`src/rtl/traffic_pkg.sv`:
```
// Shared types and constants for the two-way traffic light controller.
package traffic_pkg;

  typedef enum logic [2:0] {
    NS_GREEN,
    NS_YELLOW,
    EW_GREEN,
    EW_YELLOW,
    NIGHT_BLINK
  } tlc_state_t;

  localparam logic [2:0] LAMP_R   = 3'b100;
  localparam logic [2:0] LAMP_Y   = 3'b010;
  localparam logic [2:0] LAMP_G   = 3'b001;
  localparam logic [2:0] LAMP_OFF = 3'b000;

  localparam logic [3:0] BCD_BLANK = 4'hF;

  // Day-cycle successor; NIGHT_BLINK falls back to the start of the cycle.
  function automatic tlc_state_t tlc_next(input tlc_state_t s);
    case (s)
      NS_GREEN:  return NS_YELLOW;
      NS_YELLOW: return EW_GREEN;
      EW_GREEN:  return EW_YELLOW;
      default:   return NS_GREEN;
    endcase
  endfunction

endpackage

```
`src/rtl/bin2bcd_2d.sv`:
```
// Combinational 7-bit binary (0..99) to two-digit BCD {tens, ones}.
module bin2bcd_2d (
  input  logic [6:0] bin,
  output logic [7:0] bcd
);

  always_comb begin
    bcd[7:4] = 4'(bin / 7'd10);
    bcd[3:0] = 4'(bin % 7'd10);
  end

endmodule

```
`src/rtl/traffic_light_ctrl.sv`:
```
// Four-phase NS/EW intersection sequencer with per-direction BCD countdown.
// Optional blinking-yellow night mode is built only when TLC_NIGHT_MODE_EN is defined.
module traffic_light_ctrl
  import traffic_pkg::*;
#(
  parameter int TICK_MAX = 49_999_999,
  parameter int GREEN_S  = 25,
  parameter int YELLOW_S = 5
) (
  input  logic        clk,
  input  logic        rst,
  input  logic        en,
  input  logic        night,
  output logic [2:0]  light_ns,
  output logic [2:0]  light_ew,
  output logic [15:0] disp_data,
  output logic        tick_1s
);

  localparam int         PW  = (TICK_MAX < 1) ? 1 : $clog2(TICK_MAX + 1);
  localparam logic [6:0] G7  = 7'(GREEN_S);
  localparam logic [6:0] Y7  = 7'(YELLOW_S);

  logic [PW-1:0]   presc;
  logic            presc_clr;
  tlc_state_t      state, state_nxt;
  logic [6:0]      phase_cnt, cnt_nxt;
  logic [1:0][6:0] cnt_v;   // [1]=NS, [0]=EW
  logic [1:0][7:0] bcd;

  function automatic logic [6:0] dur(input tlc_state_t s);
    return (s == NS_GREEN || s == EW_GREEN) ? G7 : Y7;
  endfunction

`ifdef TLC_NIGHT_MODE_EN
  logic blink, blink_nxt;
`else
  logic unused_night;
  assign unused_night = night;
`endif

  // Prescaler and tick register freeze together with en, so a paused
  // second resumes exactly where it stopped.
  always_ff @(posedge clk) begin
    if (rst) begin
      presc   <= '0;
      tick_1s <= 1'b0;
    end else if (presc_clr) begin
      presc   <= '0;
      tick_1s <= 1'b0;
    end else if (en) begin
      tick_1s <= (presc == PW'(TICK_MAX));
      presc   <= (presc == PW'(TICK_MAX)) ? '0 : presc + 1'b1;
    end
  end

  always_ff @(posedge clk) begin
    if (rst) begin
      state     <= NS_GREEN;
      phase_cnt <= G7;
`ifdef TLC_NIGHT_MODE_EN
      blink     <= 1'b1;
`endif
    end else begin
      state     <= state_nxt;
      phase_cnt <= cnt_nxt;
`ifdef TLC_NIGHT_MODE_EN
      blink     <= blink_nxt;
`endif
    end
  end

  always_comb begin
    state_nxt = state;
    cnt_nxt   = phase_cnt;
    presc_clr = 1'b0;
`ifdef TLC_NIGHT_MODE_EN
    blink_nxt = blink;
`endif
    if (en && tick_1s && state != NIGHT_BLINK) begin
      if (phase_cnt > 7'd1) begin
        cnt_nxt = phase_cnt - 7'd1;
      end else begin
        state_nxt = tlc_next(state);
        cnt_nxt   = dur(tlc_next(state));
      end
    end
`ifdef TLC_NIGHT_MODE_EN
    // Night handling overrides the day step taken above.
    if (en) begin
      if (state == NIGHT_BLINK) begin
        if (!night) begin
          state_nxt = NS_GREEN;
          cnt_nxt   = G7;
          presc_clr = 1'b1;
        end else if (tick_1s) begin
          blink_nxt = ~blink;
        end
      end else if (night) begin
        state_nxt = NIGHT_BLINK;
        blink_nxt = 1'b1;
      end
    end
`endif
  end

  always_comb begin
    light_ns = LAMP_R;
    light_ew = LAMP_R;
    cnt_v[1] = phase_cnt;
    cnt_v[0] = phase_cnt;
    case (state)
      NS_GREEN: begin
        light_ns = LAMP_G;
        cnt_v[0] = phase_cnt + Y7;
      end
      NS_YELLOW: light_ns = LAMP_Y;
      EW_GREEN: begin
        light_ew = LAMP_G;
        cnt_v[1] = phase_cnt + Y7;
      end
      EW_YELLOW: light_ew = LAMP_Y;
`ifdef TLC_NIGHT_MODE_EN
      NIGHT_BLINK: begin
        light_ns = blink ? LAMP_Y : LAMP_OFF;
        light_ew = blink ? LAMP_Y : LAMP_OFF;
      end
`endif
      default: ;
    endcase
  end

  for (genvar i = 0; i < 2; i++) begin : g_bcd
    bin2bcd_2d u_bcd (
      .bin(cnt_v[i]),
      .bcd(bcd[i])
    );
  end

  always_ff @(posedge clk) begin
    if (rst)
      disp_data <= 16'h0000;
`ifdef TLC_NIGHT_MODE_EN
    else if (state == NIGHT_BLINK)
      disp_data <= {4{BCD_BLANK}};
`endif
    else
      disp_data <= {bcd[1], bcd[0]};
  end

endmodule
```
`config.mk`:
```
export PLATFORM = ihp-sg13g2
export DESIGN_NAME = traffic_light_ctrl
export DESIGN_NICKNAME = d
export VERILOG_FILES = /design/src/rtl/traffic_pkg.sv /design/src/rtl/bin2bcd_2d.sv /design/src/rtl/traffic_light_ctrl.sv
export SDC_FILE = /design/constraint.sdc
export NUM_CORES = 1
export LEC_CHECK = 0
export BUFFER_PORTS_ARGS = -buffer_cell sg13g2_buf_2
export CELL_PAD_IN_SITES_DETAIL_PLACEMENT = 2
export CELL_PAD_IN_SITES_GLOBAL_PLACEMENT = 2
export CORE_MARGIN = 20
export CORE_UTILIZATION = 40
export DETAILED_ROUTE_END_ITERATION = 16
export GPL_TIMING_DRIVEN = 0
export PLACE_DENSITY_LB_ADDON = 0.12
export SLEW_MARGIN = 30
export SYNTH_ARGS = -nofsm -noshare
export SYNTH_HDL_FRONTEND = slang
export SYNTH_SLANG_ARGS = --single-unit
```
`constraint.sdc`:
```
create_clock -name clk -period 1.56 [get_ports clk]
set_input_delay 0.156 -clock clk [delete_from_list [all_inputs] [get_ports clk]]
set_output_delay 0.156 -clock clk [all_outputs]
set_load 0.05 [all_outputs]
```
`ihp-sg13g2_excerpts/config.mk`:
```
# From ihp-sg13g2/config.mk (excerpt)
# A value set with ?= is a default, which the design's own settings replace.
export DONT_USE_CELLS += \
sg13g2_lgcp_1 \
sg13g2_sighold \
sg13g2_slgcp_1 \
sg13g2_dfrbp_2
export CORE_MARGIN ?= 17.5
export PLACE_DENSITY ?= 0.65
export MIN_ROUTING_LAYER    ?= Metal2
export MAX_ROUTING_LAYER    ?= Metal5
```
`ihp-sg13g2_excerpts/tech.lef`:
```
# From ihp-sg13g2/lef/sg13g2_tech.lef (excerpt)
LAYER Metal2
  TYPE ROUTING ;
  DIRECTION VERTICAL ;
  PITCH 0.48 ;
  WIDTH 0.20 ;
END Metal2
LAYER Metal3
  TYPE ROUTING ;
  DIRECTION HORIZONTAL ;
  PITCH 0.42 ;
  WIDTH 0.20 ;
END Metal3
LAYER Metal4
  TYPE ROUTING ;
  DIRECTION VERTICAL ;
  PITCH 0.48 ;
  WIDTH 0.20 ;
END Metal4
LAYER Metal5
  TYPE ROUTING ;
  DIRECTION HORIZONTAL ;
  PITCH 0.42 ;
  WIDTH 0.20 ;
END Metal5
# From ihp-sg13g2/lef/sg13g2_stdcell.lef (excerpt)
SITE CoreSite
  CLASS CORE ;
  SIZE 0.48 BY 3.78 ;
END CoreSite
```
`ihp-sg13g2_excerpts/setRC.tcl`:
```
# From ihp-sg13g2/setRC.tcl (excerpt)
# Resistance in kohm and capacitance in pF, per um of wire. Final timing uses extracted values instead.
set_layer_rc -layer Metal2 -resistance 2.53519E-03 -capacitance 1.69121E-04
set_layer_rc -layer Metal3 -resistance 1.54329E-03 -capacitance 1.82832E-04
set_layer_rc -layer Metal4 -resistance 6.31424E-04 -capacitance 1.66454E-04
set_layer_rc -layer Metal5 -resistance 6.84051E-04 -capacitance 8.57431E-05
set_wire_rc -signal -resistance 2.07259E-03 -capacitance 1.73072E-04
set_wire_rc -clock -resistance 2.48603E-03 -capacitance 1.44812E-04
```
`ihp-sg13g2_excerpts/cells.lib`:
```
/* Excerpt of the cell library that the flow read, with its values unchanged. Cells: for some kinds
   of gate, the type with the most total area after synthesis of the first run. It also covers part
   of the worst setup path after layout of the first run. Delay tables are given for some arcs of
   that path, cut to the rows and columns near its slews and loads. Other cells, attributes and
   tables are omitted. */
/* ihp-sg13g2/lib/sg13g2_stdcell_typ_1p20V_25C.lib */
library (sg13g2_stdcell_typ_1p20V_25C) {
  delay_model : table_lookup;
  capacitive_load_unit (1,pf);
  leakage_power_unit : "1pW";
  time_unit : "1ns";
  voltage_unit : "1V";
  input_threshold_pct_fall : 50;
  input_threshold_pct_rise : 50;
  nom_temperature : 25;
  nom_voltage : 1.2;
  output_threshold_pct_fall : 50;
  output_threshold_pct_rise : 50;
  slew_lower_threshold_pct_fall : 20;
  slew_lower_threshold_pct_rise : 20;
  slew_upper_threshold_pct_fall : 80;
  slew_upper_threshold_pct_rise : 80;
  operating_conditions (sg13g2_stdcell_typ_1p20V_25C) {
    process : 1;
    temperature : 25;
    voltage : 1.2;
  }
  lu_table_template (TIMING_DELAY_7x7ds1) {
    variable_1 : input_net_transition;
    variable_2 : total_output_net_capacitance;
  }
  cell (sg13g2_a21oi_2) {
    area : 14.5152;
    pin (Y) {
      direction : "output";
      function : "!((A1*A2)+B1)";
      timing () {
        related_pin : "A2";
        timing_sense : negative_unate;
        timing_type : combinational;
        cell_rise (TIMING_DELAY_7x7ds1) {
          index_1 ("0.0186, 0.0966");
          index_2 ("0.001, 0.0468, 0.078");
          values ( \
            "0.0509954, 0.185723, 0.276053", \
            "0.0785486, 0.218856, 0.309313" \
          );
        }
      }
    }
    pin (A1) {
      direction : "input";
      capacitance : 0.00581304;
    }
    pin (A2) {
      direction : "input";
      capacitance : 0.00608028;
    }
    pin (B1) {
      direction : "input";
      capacitance : 0.00564011;
    }
  }
  cell (sg13g2_and2_1) {
    area : 9.072;
    pin (X) {
      direction : "output";
      function : "(A*B)";
      timing () {
        related_pin : "A";
        timing_sense : positive_unate;
        timing_type : combinational;
        cell_rise (TIMING_DELAY_7x7ds1) {
          index_1 ("0.174, 0.3294, 0.6408");
          index_2 ("0.001, 0.0234");
          values ( \
            "0.119611, 0.190195", \
            "0.149466, 0.222967", \
            "0.189275, 0.270038" \
          );
        }
      }
    }
    pin (A) {
      direction : "input";
      capacitance : 0.00254256;
    }
    pin (B) {
      direction : "input";
      capacitance : 0.00253612;
    }
  }
  cell (sg13g2_buf_16) {
    area : 45.36;
    pin (X) {
      direction : "output";
      function : "A";
      timing () {
        related_pin : "A";
        timing_sense : positive_unate;
        timing_type : combinational;
        cell_rise (TIMING_DELAY_7x7ds1) {
          index_1 ("0.0186, 0.0966");
          index_2 ("0.001, 0.3744");
          values ( \
            "0.0559696, 0.129942", \
            "0.09361, 0.168776" \
          );
        }
      }
    }
    pin (A) {
      direction : "input";
      capacitance : 0.0170499;
    }
  }
  cell (sg13g2_dfrbpq_1) {
    area : 48.9888;
    cell_leakage_power : 510.516;
    pin (Q) {
      direction : "output";
      function : "IQ";
    }
    pin (CLK) {
      direction : "input";
      capacitance : 0.00276968;
    }
    pin (D) {
      direction : "input";
      capacitance : 0.00141962;
    }
    pin (RESET_B) {
      direction : "input";
      capacitance : 0.00508666;
    }
    ff (IQ,IQN) {
      clear : "RESET_B'";
      clocked_on : "CLK";
      next_state : "D";
    }
  }
  cell (sg13g2_dfrbpq_2) {
    area : 50.8032;
    pin (Q) {
      direction : "output";
      function : "IQ";
      timing () {
        related_pin : "CLK";
        timing_sense : non_unate;
        timing_type : rising_edge;
        cell_rise (TIMING_DELAY_7x7ds1) {
          index_1 ("0.0186, 0.0966");
          index_2 ("0.001, 0.0468, 0.078");
          values ( \
            "0.167479, 0.239245, 0.282804", \
            "0.205028, 0.276785, 0.320311" \
          );
        }
      }
    }
    pin (CLK) {
      direction : "input";
      capacitance : 0.00277906;
    }
    pin (D) {
      direction : "input";
      capacitance : 0.00142328;
    }
    pin (RESET_B) {
      direction : "input";
      capacitance : 0.00513072;
    }
    ff (IQ,IQN) {
      clear : "RESET_B'";
      clocked_on : "CLK";
      next_state : "D";
    }
  }
  cell (sg13g2_inv_1) {
    area : 5.4432;
    pin (Y) {
      direction : "output";
      function : "!(A)";
      timing () {
        related_pin : "A";
        timing_sense : negative_unate;
        timing_type : combinational;
        cell_fall (TIMING_DELAY_7x7ds1) {
          index_1 ("0.0186, 0.0966, 0.174");
          index_2 ("0.001, 0.0234");
          values ( \
            "0.0198838, 0.0721482", \
            "0.0396842, 0.11785", \
            "0.0504068, 0.151895" \
          );
        }
      }
    }
    pin (A) {
      direction : "input";
      capacitance : 0.00286745;
    }
  }
  cell (sg13g2_mux4_1) {
    area : 38.1024;
    pin (X) {
      direction : "output";
      function : "(A0*(!S0*!S1))+(A1*(S0*!S1))+(A2*(!S0*S1))+(A3*(S0*S1))";
      timing () {
        related_pin : "A2";
        timing_sense : positive_unate;
        timing_type : combinational;
        cell_rise (TIMING_DELAY_7x7ds1) {
          index_1 ("0.0186, 0.0966");
          index_2 ("0.001, 0.0234, 0.039");
          values ( \
            "0.14247, 0.223085, 0.268214", \
            "0.176387, 0.257096, 0.302233" \
          );
        }
      }
    }
    pin (A0) {
      direction : "input";
      capacitance : 0.0027824;
    }
    pin (A1) {
      direction : "input";
      capacitance : 0.00275974;
    }
    pin (A2) {
      direction : "input";
      capacitance : 0.00278105;
    }
    pin (A3) {
      direction : "input";
      capacitance : 0.00284281;
    }
    pin (S0) {
      direction : "input";
      capacitance : 0.00824878;
    }
    pin (S1) {
      direction : "input";
      capacitance : 0.00501805;
    }
  }
  cell (sg13g2_nand2_1) {
    area : 7.2576;
    cell_leakage_power : 81.2456;
    pin (Y) {
      direction : "output";
      function : "!(A*B)";
    }
    pin (A) {
      direction : "input";
      capacitance : 0.00288593;
    }
    pin (B) {
      direction : "input";
      capacitance : 0.00297812;
    }
  }
  cell (sg13g2_nor2_1) {
    area : 7.2576;
    cell_leakage_power : 82.9235;
    pin (Y) {
      direction : "output";
      function : "!(A+B)";
    }
    pin (A) {
      direction : "input";
      capacitance : 0.00304068;
    }
    pin (B) {
      direction : "input";
      capacitance : 0.00291906;
    }
  }
  cell (sg13g2_o21ai_1) {
    area : 9.072;
    cell_leakage_power : 126.64;
    pin (Y) {
      direction : "output";
      function : "!((A1+A2)*B1)";
      timing () {
        related_pin : "A2";
        timing_sense : negative_unate;
        timing_type : combinational;
        cell_rise (TIMING_DELAY_7x7ds1) {
          index_1 ("0.0186, 0.0966");
          index_2 ("0.0234, 0.039, 0.0648");
          values ( \
            "0.216364, 0.323736, 0.501108", \
            "0.251992, 0.359716, 0.537206" \
          );
        }
      }
    }
    pin (A1) {
      direction : "input";
      capacitance : 0.00337155;
    }
    pin (A2) {
      direction : "input";
      capacitance : 0.0033406;
    }
    pin (B1) {
      direction : "input";
      capacitance : 0.00320963;
    }
  }
  cell (sg13g2_xor2_1) {
    area : 14.5152;
    cell_leakage_power : 184.817;
    pin (X) {
      direction : "output";
      function : "(A^B)";
    }
    pin (A) {
      direction : "input";
      capacitance : 0.00574527;
    }
    pin (B) {
      direction : "input";
      capacitance : 0.00513561;
    }
  }
}
```
The excerpt's cells in the synthesized netlist of the first run
{"lib_cell": "dfrbpq_1", "n": 52, "total_area_um2": 2547.4}
{"lib_cell": "nor2_1", "n": 58, "total_area_um2": 420.9}
{"lib_cell": "xor2_1", "n": 22, "total_area_um2": 319.3}
{"lib_cell": "nand2_1", "n": 38, "total_area_um2": 275.8}
{"lib_cell": "o21ai_1", "n": 21, "total_area_um2": 190.5}
{"lib_cell": "buf_16", "n": 2, "total_area_um2": 90.7}
{"lib_cell": "mux4_1", "n": 2, "total_area_um2": 76.2}
{"lib_cell": "and2_1", "n": 7, "total_area_um2": 63.5}
{"lib_cell": "inv_1", "n": 9, "total_area_um2": 49.0}
{"lib_cell": "a21oi_2", "n": 2, "total_area_um2": 29.0}
{"lib_cell": "types not in the excerpt (27)", "n": 181, "total_area_um2": 1992.0}
{"lib_cell": "all cells", "n": 394, "total_area_um2": 6054.5}

Cell delays on the worst setup path of the routed design of the first run
Loads are pin plus wire capacitance. Wire resistance can move a delay away from a plain table lookup.
{"block": "layout_launch", "kind": "register to register", "launch_clk_at_ns": 0.2449}
{"lib_cell": "dfrbpq_2", "pins": "CLK to Q", "edge_in_out": "rise to rise", "input_wire_delay_ns": 0.0000, "input_transition_ns": 0.0510, "load_cap_pF": 0.0126, "arc_delay_ns": 0.2013}
{"lib_cell": "buf_8", "pins": "A to X", "edge_in_out": "rise to rise", "input_wire_delay_ns": 0.0001, "input_transition_ns": 0.0393, "load_cap_pF": 0.0268, "arc_delay_ns": 0.0759}
{"lib_cell": "buf_16", "pins": "A to X", "edge_in_out": "rise to rise", "input_wire_delay_ns": 0.0006, "input_transition_ns": 0.0270, "load_cap_pF": 0.0122, "arc_delay_ns": 0.0622}
{"lib_cell": "a21oi_2", "pins": "B1 to Y", "edge_in_out": "rise to fall", "input_wire_delay_ns": 0.0001, "input_transition_ns": 0.0175, "load_cap_pF": 0.0176, "arc_delay_ns": 0.0391}
{"lib_cell": "buf_8", "pins": "A to X", "edge_in_out": "fall to fall", "input_wire_delay_ns": 0.0003, "input_transition_ns": 0.0714, "load_cap_pF": 0.0459, "arc_delay_ns": 0.1033}
{"lib_cell": "buf_8", "pins": "A to X", "edge_in_out": "fall to fall", "input_wire_delay_ns": 0.0023, "input_transition_ns": 0.0334, "load_cap_pF": 0.0080, "arc_delay_ns": 0.0726}
{"lib_cell": "o21ai_1", "pins": "A2 to Y", "edge_in_out": "fall to rise", "input_wire_delay_ns": 0.0001, "input_transition_ns": 0.0192, "load_cap_pF": 0.0241, "arc_delay_ns": 0.2210}
{"lib_cell": "and2_1", "pins": "A to X", "edge_in_out": "rise to rise", "input_wire_delay_ns": 0.0003, "input_transition_ns": 0.2623, "load_cap_pF": 0.0097, "arc_delay_ns": 0.1644}
{"lib_cell": "mux4_1", "pins": "A2 to X", "edge_in_out": "rise to rise", "input_wire_delay_ns": 0.0001, "input_transition_ns": 0.0569, "load_cap_pF": 0.0132, "arc_delay_ns": 0.2028}
{"lib_cell": "buf_2", "pins": "A to X", "edge_in_out": "rise to rise", "input_wire_delay_ns": 0.0002, "input_transition_ns": 0.0753, "load_cap_pF": 0.0212, "arc_delay_ns": 0.1144}
{"lib_cell": "buf_1", "pins": "A to X", "edge_in_out": "rise to rise", "input_wire_delay_ns": 0.0004, "input_transition_ns": 0.0543, "load_cap_pF": 0.0074, "arc_delay_ns": 0.0836}
{"lib_cell": "buf_1", "pins": "A to X", "edge_in_out": "rise to rise", "input_wire_delay_ns": 0.0000, "input_transition_ns": 0.0397, "load_cap_pF": 0.0044, "arc_delay_ns": 0.0686}
{"lib_cell": "inv_1", "pins": "A to Y", "edge_in_out": "rise to fall", "input_wire_delay_ns": 0.0000, "input_transition_ns": 0.0281, "load_cap_pF": 0.0069, "arc_delay_ns": 0.0368}
{"lib_cell": "a21oi_2", "pins": "A2 to Y", "edge_in_out": "fall to rise", "input_wire_delay_ns": 0.0000, "input_transition_ns": 0.0283, "load_cap_pF": 0.0020, "arc_delay_ns": 0.0574}
{"block": "layout_path_end", "t_arrival_ns": 1.7530, "required_ns": 1.6820, "setup_slack_ns": -0.0710}

==> results of run 1 <==
per-stage QoR:
stage / instance area (um^2) / hold WS [ns] / setup WS [ns] / cells
after floorplan: 6425 / 0.2985 / 0.1048 / 445
after global placement: 6643 / 0.3112 / -0.07511 / 469
after detailed placement: 6795 / 0.3197 / -0.5679 / 490
after CTS: 7410 / 0.2261 / -0.07168 / 537
after global routing: 7626 / 0.2459 / -0.2402 / 550
final: 7626 / 0.2285 / -0.07101 / 550
flip-flops by register name, summed over array words and instances (netlist names):
register,cells
disp_data,16
phase_cnt,7
presc,26
state,2
tick_1s,1
cell usage in the layout, fill, tap and decap left out, types with 2 or more instances in the layout:
cell type  count
nand2b_1       7
o21ai_1       21
nor2_2         7
nor2b_1        4
inv_4          2
nand4_1       11
and4_1         3
or4_1          2
and3_2         2
a221oi_1       7
xnor2_1       18
or2_1          5
nand3b_1       5
nand3_1       27
mux4_1         2
buf_16         3
a21oi_1       15
nor4_1         4
dfrbpq_1      47
buf_2         40
and3_1         2
a22oi_1        5
nor3_2         6
buf_4         14
a21o_1         6
nand2_1       37
buf_8          8
dfrbpq_2       5
nor2_1        51
xor2_1        22
tiehi         52
or3_1          4
nor3_1         5
nor4_2         4
mux2_1         5
and2_1         7
inv_1         13
a21oi_2        7
buf_1         60
kinds of logic (layout without fill, tap and decap cells):
group | after synthesis | in the layout | synth area share
simple gates | 198 | 198 | 0.2904
compound gates | 61 | 61 | 0.1046
flops | 52 | 52 | 0.4208
xor+xnor | 40 | 40 | 0.09590
buf+inv | 35 | 140 | 0.05964
mux | 7 | 7 | 0.02757
other cells | 1 | 52 | 0.001199
layer usage:
| metal | vias up | routed length, um | global-route usage |
|---|---|---|---|
| Metal2 | 1519 | 8658 | 0.2180 |
| Metal4 | 0 | 557 | 0.003455 |
| Metal1 | 1664 | - | - |
| Metal3 | 64 | 6843 | 0.1187 |
| Metal5 | - | 0 | 0 |
worst min-delay path: stages:
cell and delay [ns]:
buf_2 0.06, nand3_1 0.08, nor2_1 0.06, xnor2_1 0.07, nor2_1 0.03
power by group through the flow:
stage	registers, mW	clock network [mW]	logic, mW
after floorplan	1.83	0	0.0320
after global placement	1.82	0	0.0590
after detailed placement	1.82	0	0.0640
after CTS	1.80	0.551	0.0646
after global routing	1.79	0.606	0.0778
final	1.80	0.545	0.0682
final timing paths:
kind	end	startpoint	cells after the start	slack, ns
worst max-delay path	disp_data[5]$_SDFF_PP0_	phase_cnt[2]$_SDFFE_PP0P_	13	-0.07
worst min-delay path	presc[4]$_SDFFE_PP0P_	en	5	0.23
worst max register to register	disp_data[5]$_SDFF_PP0_	phase_cnt[2]$_SDFFE_PP0P_	13	-0.07
worst min register to register	presc[4]$_SDFFE_PP0P_	presc[4]$_SDFFE_PP0P_	2	0.33
cell type report:
cell class / instances / area, um^2
Multi-Input combinational cell: 306 / 3273
Inverter: 11 / 70.76
Clock inverter: 4 / 21.77
Buffer: 20 / 226.8
Timing Repair Buffer: 96 / 968.9
Sequential cell: 52 / 2556
Tie cell: 52 / 377.4
Clock buffer: 9 / 130.6
Fill cell: 934 / 6717
timing repair:
item | 4_1_cts | 5_1_grt
setup buffers | 37 | 19
hold endpoints to repair | 0 | 0
pin swaps | 19 | 22
endpoints found under the setup margin | 24 | 24
gates resized for setup | 48 | 28
hold buffers | 0 | 0
cloned | 0 | 0
==> flow_summary.json, run 1 <==
{
  "status": "finished, violations left",
  "violations": "negative setup slack",
  "synth.area.top_cells": "dfrbpq_1, nor2_1, xor2_1",
  "die_y_um": 163.0,
  "syn2layout_area_growth_pct": 25.95,
  "rows": 31,
  "internal_power_mw": 2.027,
  "drtIter0Drc": 163,
  "setup_violations": 8,
  "timing.fmax_mhz": 613.1,
  "drv_fanout": 0,
  "grt_pass1_wl_um": 24400,
  "cts_buffers": 9,
  "power.total_mw": 2.409,
  "routed_wl_um": 16060,
  "max_cap_violations": 0,
  "synth_most_common_cell": "nor2_1",
  "min_period_over_period": 1.046,
  "seqPwrFrac": 0.746,
  "cpPeakStageDelay_ns": 0.22,
  "tap_cells": 0,
  "initial_utilization": 0.4221,
  "tns_ns": -0.3710,
  "cts_sinks": 52,
  "wl_per_cell_um": 29.20,
  "hold_violations": 0,
  "dpl.hpwl_um": 10660,
  "relSlewSlack": 0.8570,
  "grt_pass1_vias": 3444,
  "clock_path_buffers": 2,
  "p_sw_frac": 0.1585,
  "worst_pin_slew_ns": 0.3585,
  "grt_max_degree": 9,
  "cellLeakagePower_nw": 443.6,
  "worstHoldPathType": "input port to flop",
  "skew_ns": 0.01022,
  "cts_tree": "done",
  "clkTransAtPathRegs_ns": 0.06,
  "crit_chain": "buf_8 > buf_16 > a21oi_2 > buf_8 > buf_8 > o21ai_1 > and2_1 > mux4_1 > buf_2 > buf_1 > buf_1 > inv_1 > a21oi_2",
  "critPathTopFamily": "buffers and inverters",
  "synth_cell_type_count": 37,
  "path_buf_inv": 8,
  "core_area_mm2": 0.01434,
  "yosys.area.top_type": "dfrbpq_1",
  "synth_seq_cells": 52,
  "netlist_area_mm2": 0.006055,
  "nets": 552,
  "io_buffers": 24,
  "worst_setup_path_end_kind": "flop",
  "worst_slack_ns": -0.07101,
  "period_minus_slack_ns": 1.631,
  "htree_levels": 3,
  "slew_viol_final": 0,
  "ir_worst_vdd_mv": 6.297,
  "grt.overflow.total": 0,
  "viasPerCell": 5.904,
  "final_util": 0.5317,
  "path_max_fanout": 7,
  "ys.flop_type": "dfrbpq_1",
  "dieArea_mm2": 0.02658,
  "top_level_ports": 27,
  "grt_usage": 0.08196,
  "die_w_um": 163.0,
  "vias": 3247,
  "antenna_left": 0,
  "required_ns": 1.68,
  "rsz0062_at_grt": "yes",
  "antenna_found_initial": 0,
  "insertion_delay_ns": 0.25,
  "p_clk_frac": 0.226,
  "cts-root-buf": "buf_4",
  "cp-start-kind": "flop",
  "drc": 0,
  "ys_seq_area_frac": 0.4208,
  "pwr-share-comb": 0.028,
  "worstPathArrival_ns": 1.75,
  "power_per_cell_area_mw_per_mm2": 315.9,
  "p_sw_uw": 381.9,
  "worstSetupPathType": "flop to flop",
  "synthTopCellsByCount": "nor2_1, dfrbpq_1, nand2_1, nand3_1, xor2_1",
  "crit_top_cell": "buf_8",
  "gp_congestion": 0.4880,
  "synth_top_cell_area_share": 0.4208,
  "synthCells": 394,
  "dr.pass1.iters": 4,
  "cp_slowest_cell": "o21ai_1",
  "syn_area_per_cell_um2": 15.37,
  "drive_gt1_frac": 0.1873,
  "antenna_cells": 0,
  "ys_warn_count": 1
}
No activity file was read; power rests on OpenSTA's default activity.
==> inputs of run 2 (changes only) <==
Settings changed: CELL_PAD_IN_SITES_DETAIL_PLACEMENT 2 to 1, CELL_PAD_IN_SITES_GLOBAL_PLACEMENT 2 to 1, CORE_UTILIZATION 40 to 45.
==> flow_summary.json, run 2 (synthesis gave the netlist of run 1 again) <==
{
  "max_cap_violations": 0,
  "vias": 3359,
  "cp-start-kind": "flop",
  "dr.pass1.iters": 4,
  "setup_violations": 6,
  "antenna_cells": 0,
  "cellLeakagePower_nw": 286.2,
  "wl_per_cell_um": 26.27,
  "placed_area_mm2": 0.006795,
  "clkTransAtPathRegs_ns": 0.05,
  "clock_path_buffers": 2,
  "period_minus_slack_ns": 1.718,
  "ir_worst_vdd_mv": 6.398,
  "worstPathArrival_ns": 1.81,
  "cts_tree": "done",
  "worst_setup_path_end_kind": "flop",
  "status": "finished, violations left",
  "timing.fmax_mhz": 582.2,
  "layout_common_cells": "buf_1, tiehi, nor2_1",
  "grt_pass1_wl_um": 22030,
  "worst_slack_ns": -0.1576,
  "antenna_left": 0,
  "io_buffers": 24,
  "die_w_um": 156.0,
  "top_level_ports": 27,
  "worstSetupPathType": "flop to flop",
  "stdcell_area_mm2": 0.007749,
  "antenna_found_initial": 0,
  "htree_levels": 3,
  "tap_cells": 0,
  "slew_viol_final": 0,
  "grt.overflow.total": 0,
  "dieArea_mm2": 0.02433,
  "dpl.hpwl_um": 9436,
  "cts_sinks": 52,
  "viasPerCell": 5.988,
  "initial_utilization": 0.4775,
  "nets": 563,
  "required_ns": 1.65,
  "worstHoldPathType": "input port to flop",
  "gp_congestion": 0.4959,
  "largest_reg_flops": 26,
  "path_max_fanout": 8,
  "final_common_cell": "buf_1",
  "power_per_cell_area_mw_per_mm2": 307.5,
  "rsz0062_at_grt": "yes",
  "n_fill_cell": 881,
  "grt_max_degree": 9,
  "drtIter0Drc": 205,
  "grt_pass1_vias": 3337,
  "insertion_delay_ns": 0.23,
  "min_period_over_period": 1.101,
  "hold_violations": 0,
  "drc": 0,
  "skew_ns": 0.006322,
  "violations": "negative setup slack",
  "relSlewSlack": 0.8951,
  "routed_wl_um": 14740,
  "cts-root-buf": "buf_4",
  "top_register": "presc",
  "syn2layout_area_growth_pct": 27.99,
  "rows": 29,
  "cts_buffers": 9,
  "die_y_um": 156.0,
  "stdcell_count": 561,
  "worst_pin_slew_ns": 0.2630,
  "core_area_mm2": 0.01268,
  "drive_gt1_frac": 0.2032,
  "pre_cts_ws_ns": -0.5446,
  "dp_cells": 490,
  "reg_top3": "presc: 26 flops, disp_data: 16 flops, phase_cnt: 7 flops",
  "grt_usage": 0.08022,
  "drv_fanout": 0
}
-- run 2: per-stage QoR --
stage / util / hold WS (ns) / setup TNS (ns) / power, mW
2_1_floorplan: - / 0.2985 / 0 / 1.865
3_3_place_gp: 0.5238 / 0.3124 / -0.1898 / 1.881
3_5_place_dp: 0.5358 / 0.3144 / -4.232 / 1.885
4_1_cts: 0.5855 / 0.1901 / -0.3279 / 2.394
5_1_grt: 0.6111 / 0.2038 / -1.118 / 2.452
6_report: 0.6111 / 0.2211 / -0.4882 / 2.383
-- run 2: area by class of cell --
type                    instances  area (um^2)  share of cell area
plain buffers                  20        226.8             0.02927
repair buffers                107         1065              0.1374
inverters                      11        70.76            0.009131
clock inverters                 4        21.77            0.002810
flip-flops and latches         52         2556              0.3299
multi-input cells             306         3300              0.4259
clock buffers                   9        130.6             0.01686
tie cells                      52        377.4             0.04870
-- run 2: path summary, 6_finish.rpt --
kind              cells past startpoint                      end                 startpoint  slack [ns]
hold reg to reg                       2    presc[4]$_SDFFE_PP0P_      presc[4]$_SDFFE_PP0P_        0.33
setup reg to reg                     11  disp_data[9]$_SDFF_PP0_  phase_cnt[4]$_SDFFE_PP1P_       -0.16
setup / recovery                     11  disp_data[9]$_SDFF_PP0_  phase_cnt[4]$_SDFFE_PP1P_       -0.16
hold / removal                        4    presc[2]$_SDFFE_PP0P_                         en        0.22
-- run 2: what timing repair did --
item                       4_1_cts  5_1_grt
pin swaps                       17       29
hold buffers                     0        0
setup buffers                   39       30
resized for setup               42       40
setup endpoints to repair       16       25
-- run 2: worst max-delay path, stage by stage (launching register included) --
cell      delay, ns
dfrbpq_1       0.21
buf_2          0.11
buf_4          0.12
buf_2          0.10
buf_4          0.13
nor2b_2        0.08
a221oi_1       0.21
buf_2          0.14
buf_8          0.08
o21ai_1        0.10
xnor2_1        0.13
a221oi_1       0.16
-- run 2: power by group --
part	internal [mW]	switching, mW
combinational	0.0152	0.0513
clock	0.221	0.298
sequential	1.79	0.00510
total	2.03	0.354
-- run 2: layer usage --
metal | vias up | global-route usage | wire [um]
Metal5 | - | 0 | 41
Metal4 | 4 | 0.004183 | 876
Metal3 | 121 | 0.1226 | 6335
Metal2 | 1552 | 0.2044 | 7485
Metal1 | 1682 | - | -
==> inputs of run 3 (changes only) <==
--- a/config.mk
+++ b/config.mk
@@ -10,5 +10,5 @@
 export CELL_PAD_IN_SITES_GLOBAL_PLACEMENT = 1
 export CORE_MARGIN = 20
-export CORE_UTILIZATION = 45
+export CORE_UTILIZATION = 44
 export DETAILED_ROUTE_END_ITERATION = 16
 export GPL_TIMING_DRIVEN = 0
==> constraint.sdc (replaced) <==
create_clock -name clk -period 1.53 [get_ports clk]
set_input_delay 0.153 -clock clk [delete_from_list [all_inputs] [get_ports clk]]
set_output_delay 0.153 -clock clk [all_outputs]
set_load 0.01 [all_outputs]
==> flow_summary.json, run 3 (synthesis gave the netlist of run 1 again) <==
{
  "syn2layout_area_growth_pct": 25.74,
  "crit_top_cell": "buf_8",
  "grt.overflow.total": 0,
  "core_area_mm2": 0.01328,
  "crit_start": "phase_cnt[2]$_SDFFE_PP0P_",
  "worstHoldPathType": "input port to flop",
  "crit_chain": "buf_8 > buf_16 > a21oi_2 > buf_8 > nor3_2 > o21ai_1 > a221oi_1 > buf_2 > buf_8 > buf_1 > buf_1 > nand3_1 > a21oi_2 > nor4_2",
  "insertion_delay_ns": 0.23,
  "dpl.hpwl_um": 9558,
  "power_per_cell_area_mw_per_mm2": 317.5,
  "violations": "negative setup slack",
  "cpPeakStageDelay_ns": 0.20,
  "dr.pass1.iters": 4,
  "period_minus_slack_ns": 1.639,
  "tap_cells": 0,
  "p_clk_frac": 0.218,
  "top_level_ports": 27,
  "required_ns": 1.63,
  "nets": 554,
  "timing.fmax_mhz": 610.3,
  "worst_pin_slew_ns": 0.3291,
  "seqCellArea_mm2": 0.002556,
  "slew_viol_final": 0,
  "hold_violations": 0,
  "cts_tree": "done",
  "p_sw_uw": 349.1,
  "grt_pass1_vias": 3334,
  "hold_start": "en",
  "worstPathArrival_ns": 1.74,
  "grt_max_degree": 9,
  "grt_pass1_wl_um": 21300,
  "rsz0062_at_grt": "yes",
  "viasPerCell": 5.848,
  "clkTransAtPathRegs_ns": 0.05,
  "htree_levels": 3,
  "n_fill_cell": 942,
  "largest_reg_flops": 26,
  "worstSetupPathType": "flop to flop",
  "cts_sinks": 52,
  "gp_congestion": 0.4874,
  "relSlewSlack": 0.8687,
  "tns_ns": -0.6422,
  "routed_wl_um": 13760,
  "min_period_over_period": 1.071,
  "vias": 3228,
  "die_y_um": 157.3,
  "antenna_cells": 0,
  "grt_usage": 0.07553,
  "top_register": "presc",
  "reg_top3": "presc: 26 flops, disp_data: 16 flops, phase_cnt: 7 flops",
  "ctsHoldBuffers": 0,
  "clock_path_buffers": 2,
  "wl_per_cell_um": 24.93,
  "initial_utilization": 0.4559,
  "antenna_left": 0,
  "drv_fanout": 0,
  "drtIter0Drc": 203,
  "dieArea_mm2": 0.02474,
  "layout_common_cells": "buf_1, tiehi, nor2_1",
  "io_buffers": 24,
  "ir_worst_vdd_mv": 5.115,
  "die_w_um": 157.3,
  "pwr-share-comb": 0.024,
  "cellLeakagePower_nw": 330.3,
  "rows": 30,
  "pre_cts_ws_ns": -0.6128,
  "cts_buffers": 9,
  "max_cap_violations": 0,
  "multiInputGateArea_mm2": 0.003288,
  "skew_ns": 0.007598,
  "setup_violations": 9,
  "p_sw_frac": 0.1444,
  "path_max_fanout": 6,
  "cp-start-kind": "flop",
  "stdcell_count": 552,
  "antenna_found_initial": 0,
  "dp_cells": 490,
  "cts-root-buf": "buf_4",
  "r2r-start": "phase_cnt[2]$_SDFFE_PP0P_",
  "worst_slack_ns": -0.1086,
  "final_common_cell": "buf_1",
  "drc": 0,
  "status": "finished, violations left",
  "seqPwrFrac": 0.758,
  "cp_slowest_cell": "dfrbpq_2",
  "holdWs_ns": 0.2198,
  "drive_gt1_frac": 0.1902,
  "worst_setup_path_end_kind": "flop",
  "internal_power_mw": 2.068
}
[run 3: cell types whose count changed in the layout (fill, tap and decap cells not counted), sizes merged]
cell | previous run | this run
buf | 136 | 127
[run 3: final cells by class]
type | instances | share of cell area
clock inverters | 4 | 0.002860
plain buffers | 21 | 0.03074
clock buffers | 9 | 0.01716
multi-input cells | 306 | 0.4318
tie cells | 52 | 0.04957
inverters | 11 | 0.009295
repair buffers | 97 | 0.1227
flip-flops and latches | 52 | 0.3358
[run 3: per-layer routing]
metal | part of all wire | global-route usage | wire length, um
Metal3 | 0.45 | 0.1237 | 6182
Metal4 | 0.037 | 0.004124 | 508
Metal5 | 0.0022 | 0 | 30
Metal2 | 0.51 | 0.1813 | 7041
[run 3: worst paths after layout]
| path | to | slack [ns] | depth (start not counted) |
|---|---|---|---|
| min reg2reg | presc[4]$_SDFFE_PP0P_ | 0.33 | 2 |
| max | disp_data[12]$_SDFF_PP0_ | -0.11 | 14 |
| max reg2reg | disp_data[12]$_SDFF_PP0_ | -0.11 | 14 |
| min | presc[2]$_SDFFE_PP0P_ | 0.22 | 4 |
[run 3: critical path: cells and delay by family, from the launching register on]
family | cells | cell delay, ns
AOI/OAI and AO/OA | 4 | 0.42
DFF | 1 | 0.20
and+or+nand+nor | 3 | 0.27
buffers and inverters | 7 | 0.62
[run 3: timing repair]
| item | CTS | global route |
|---|---|---|
| setup buffers | 39 | 18 |
| gates resized for setup | 43 | 27 |
| pin swaps | 18 | 20 |
| endpoints found under the setup margin | 22 | 26 |
[run 3: through the flow]
step / utilization / area [um^2] / total power [mW]
6_report: 0.5732 / 7613 / 2.417
5_1_grt: 0.5732 / 7613 / 2.488
4_1_cts: 0.5575 / 7405 / 2.438
3_5_place_dp: 0.5116 / 6795 / 1.913
3_3_place_gp: 0.5001 / 6643 / 1.908
2_1_floorplan: - / 6425 / 1.892
[run 3: power groups by stage]
stage          registers [mW]  clock network (mW)  logic, mW
6_report                 1.83               0.527     0.0575
3_5_place_dp             1.86                   0     0.0540
3_3_place_gp             1.86                   0     0.0496
5_1_grt                  1.83               0.593     0.0655
4_1_cts                  1.83               0.552     0.0549
2_1_floorplan            1.86                   0     0.0326
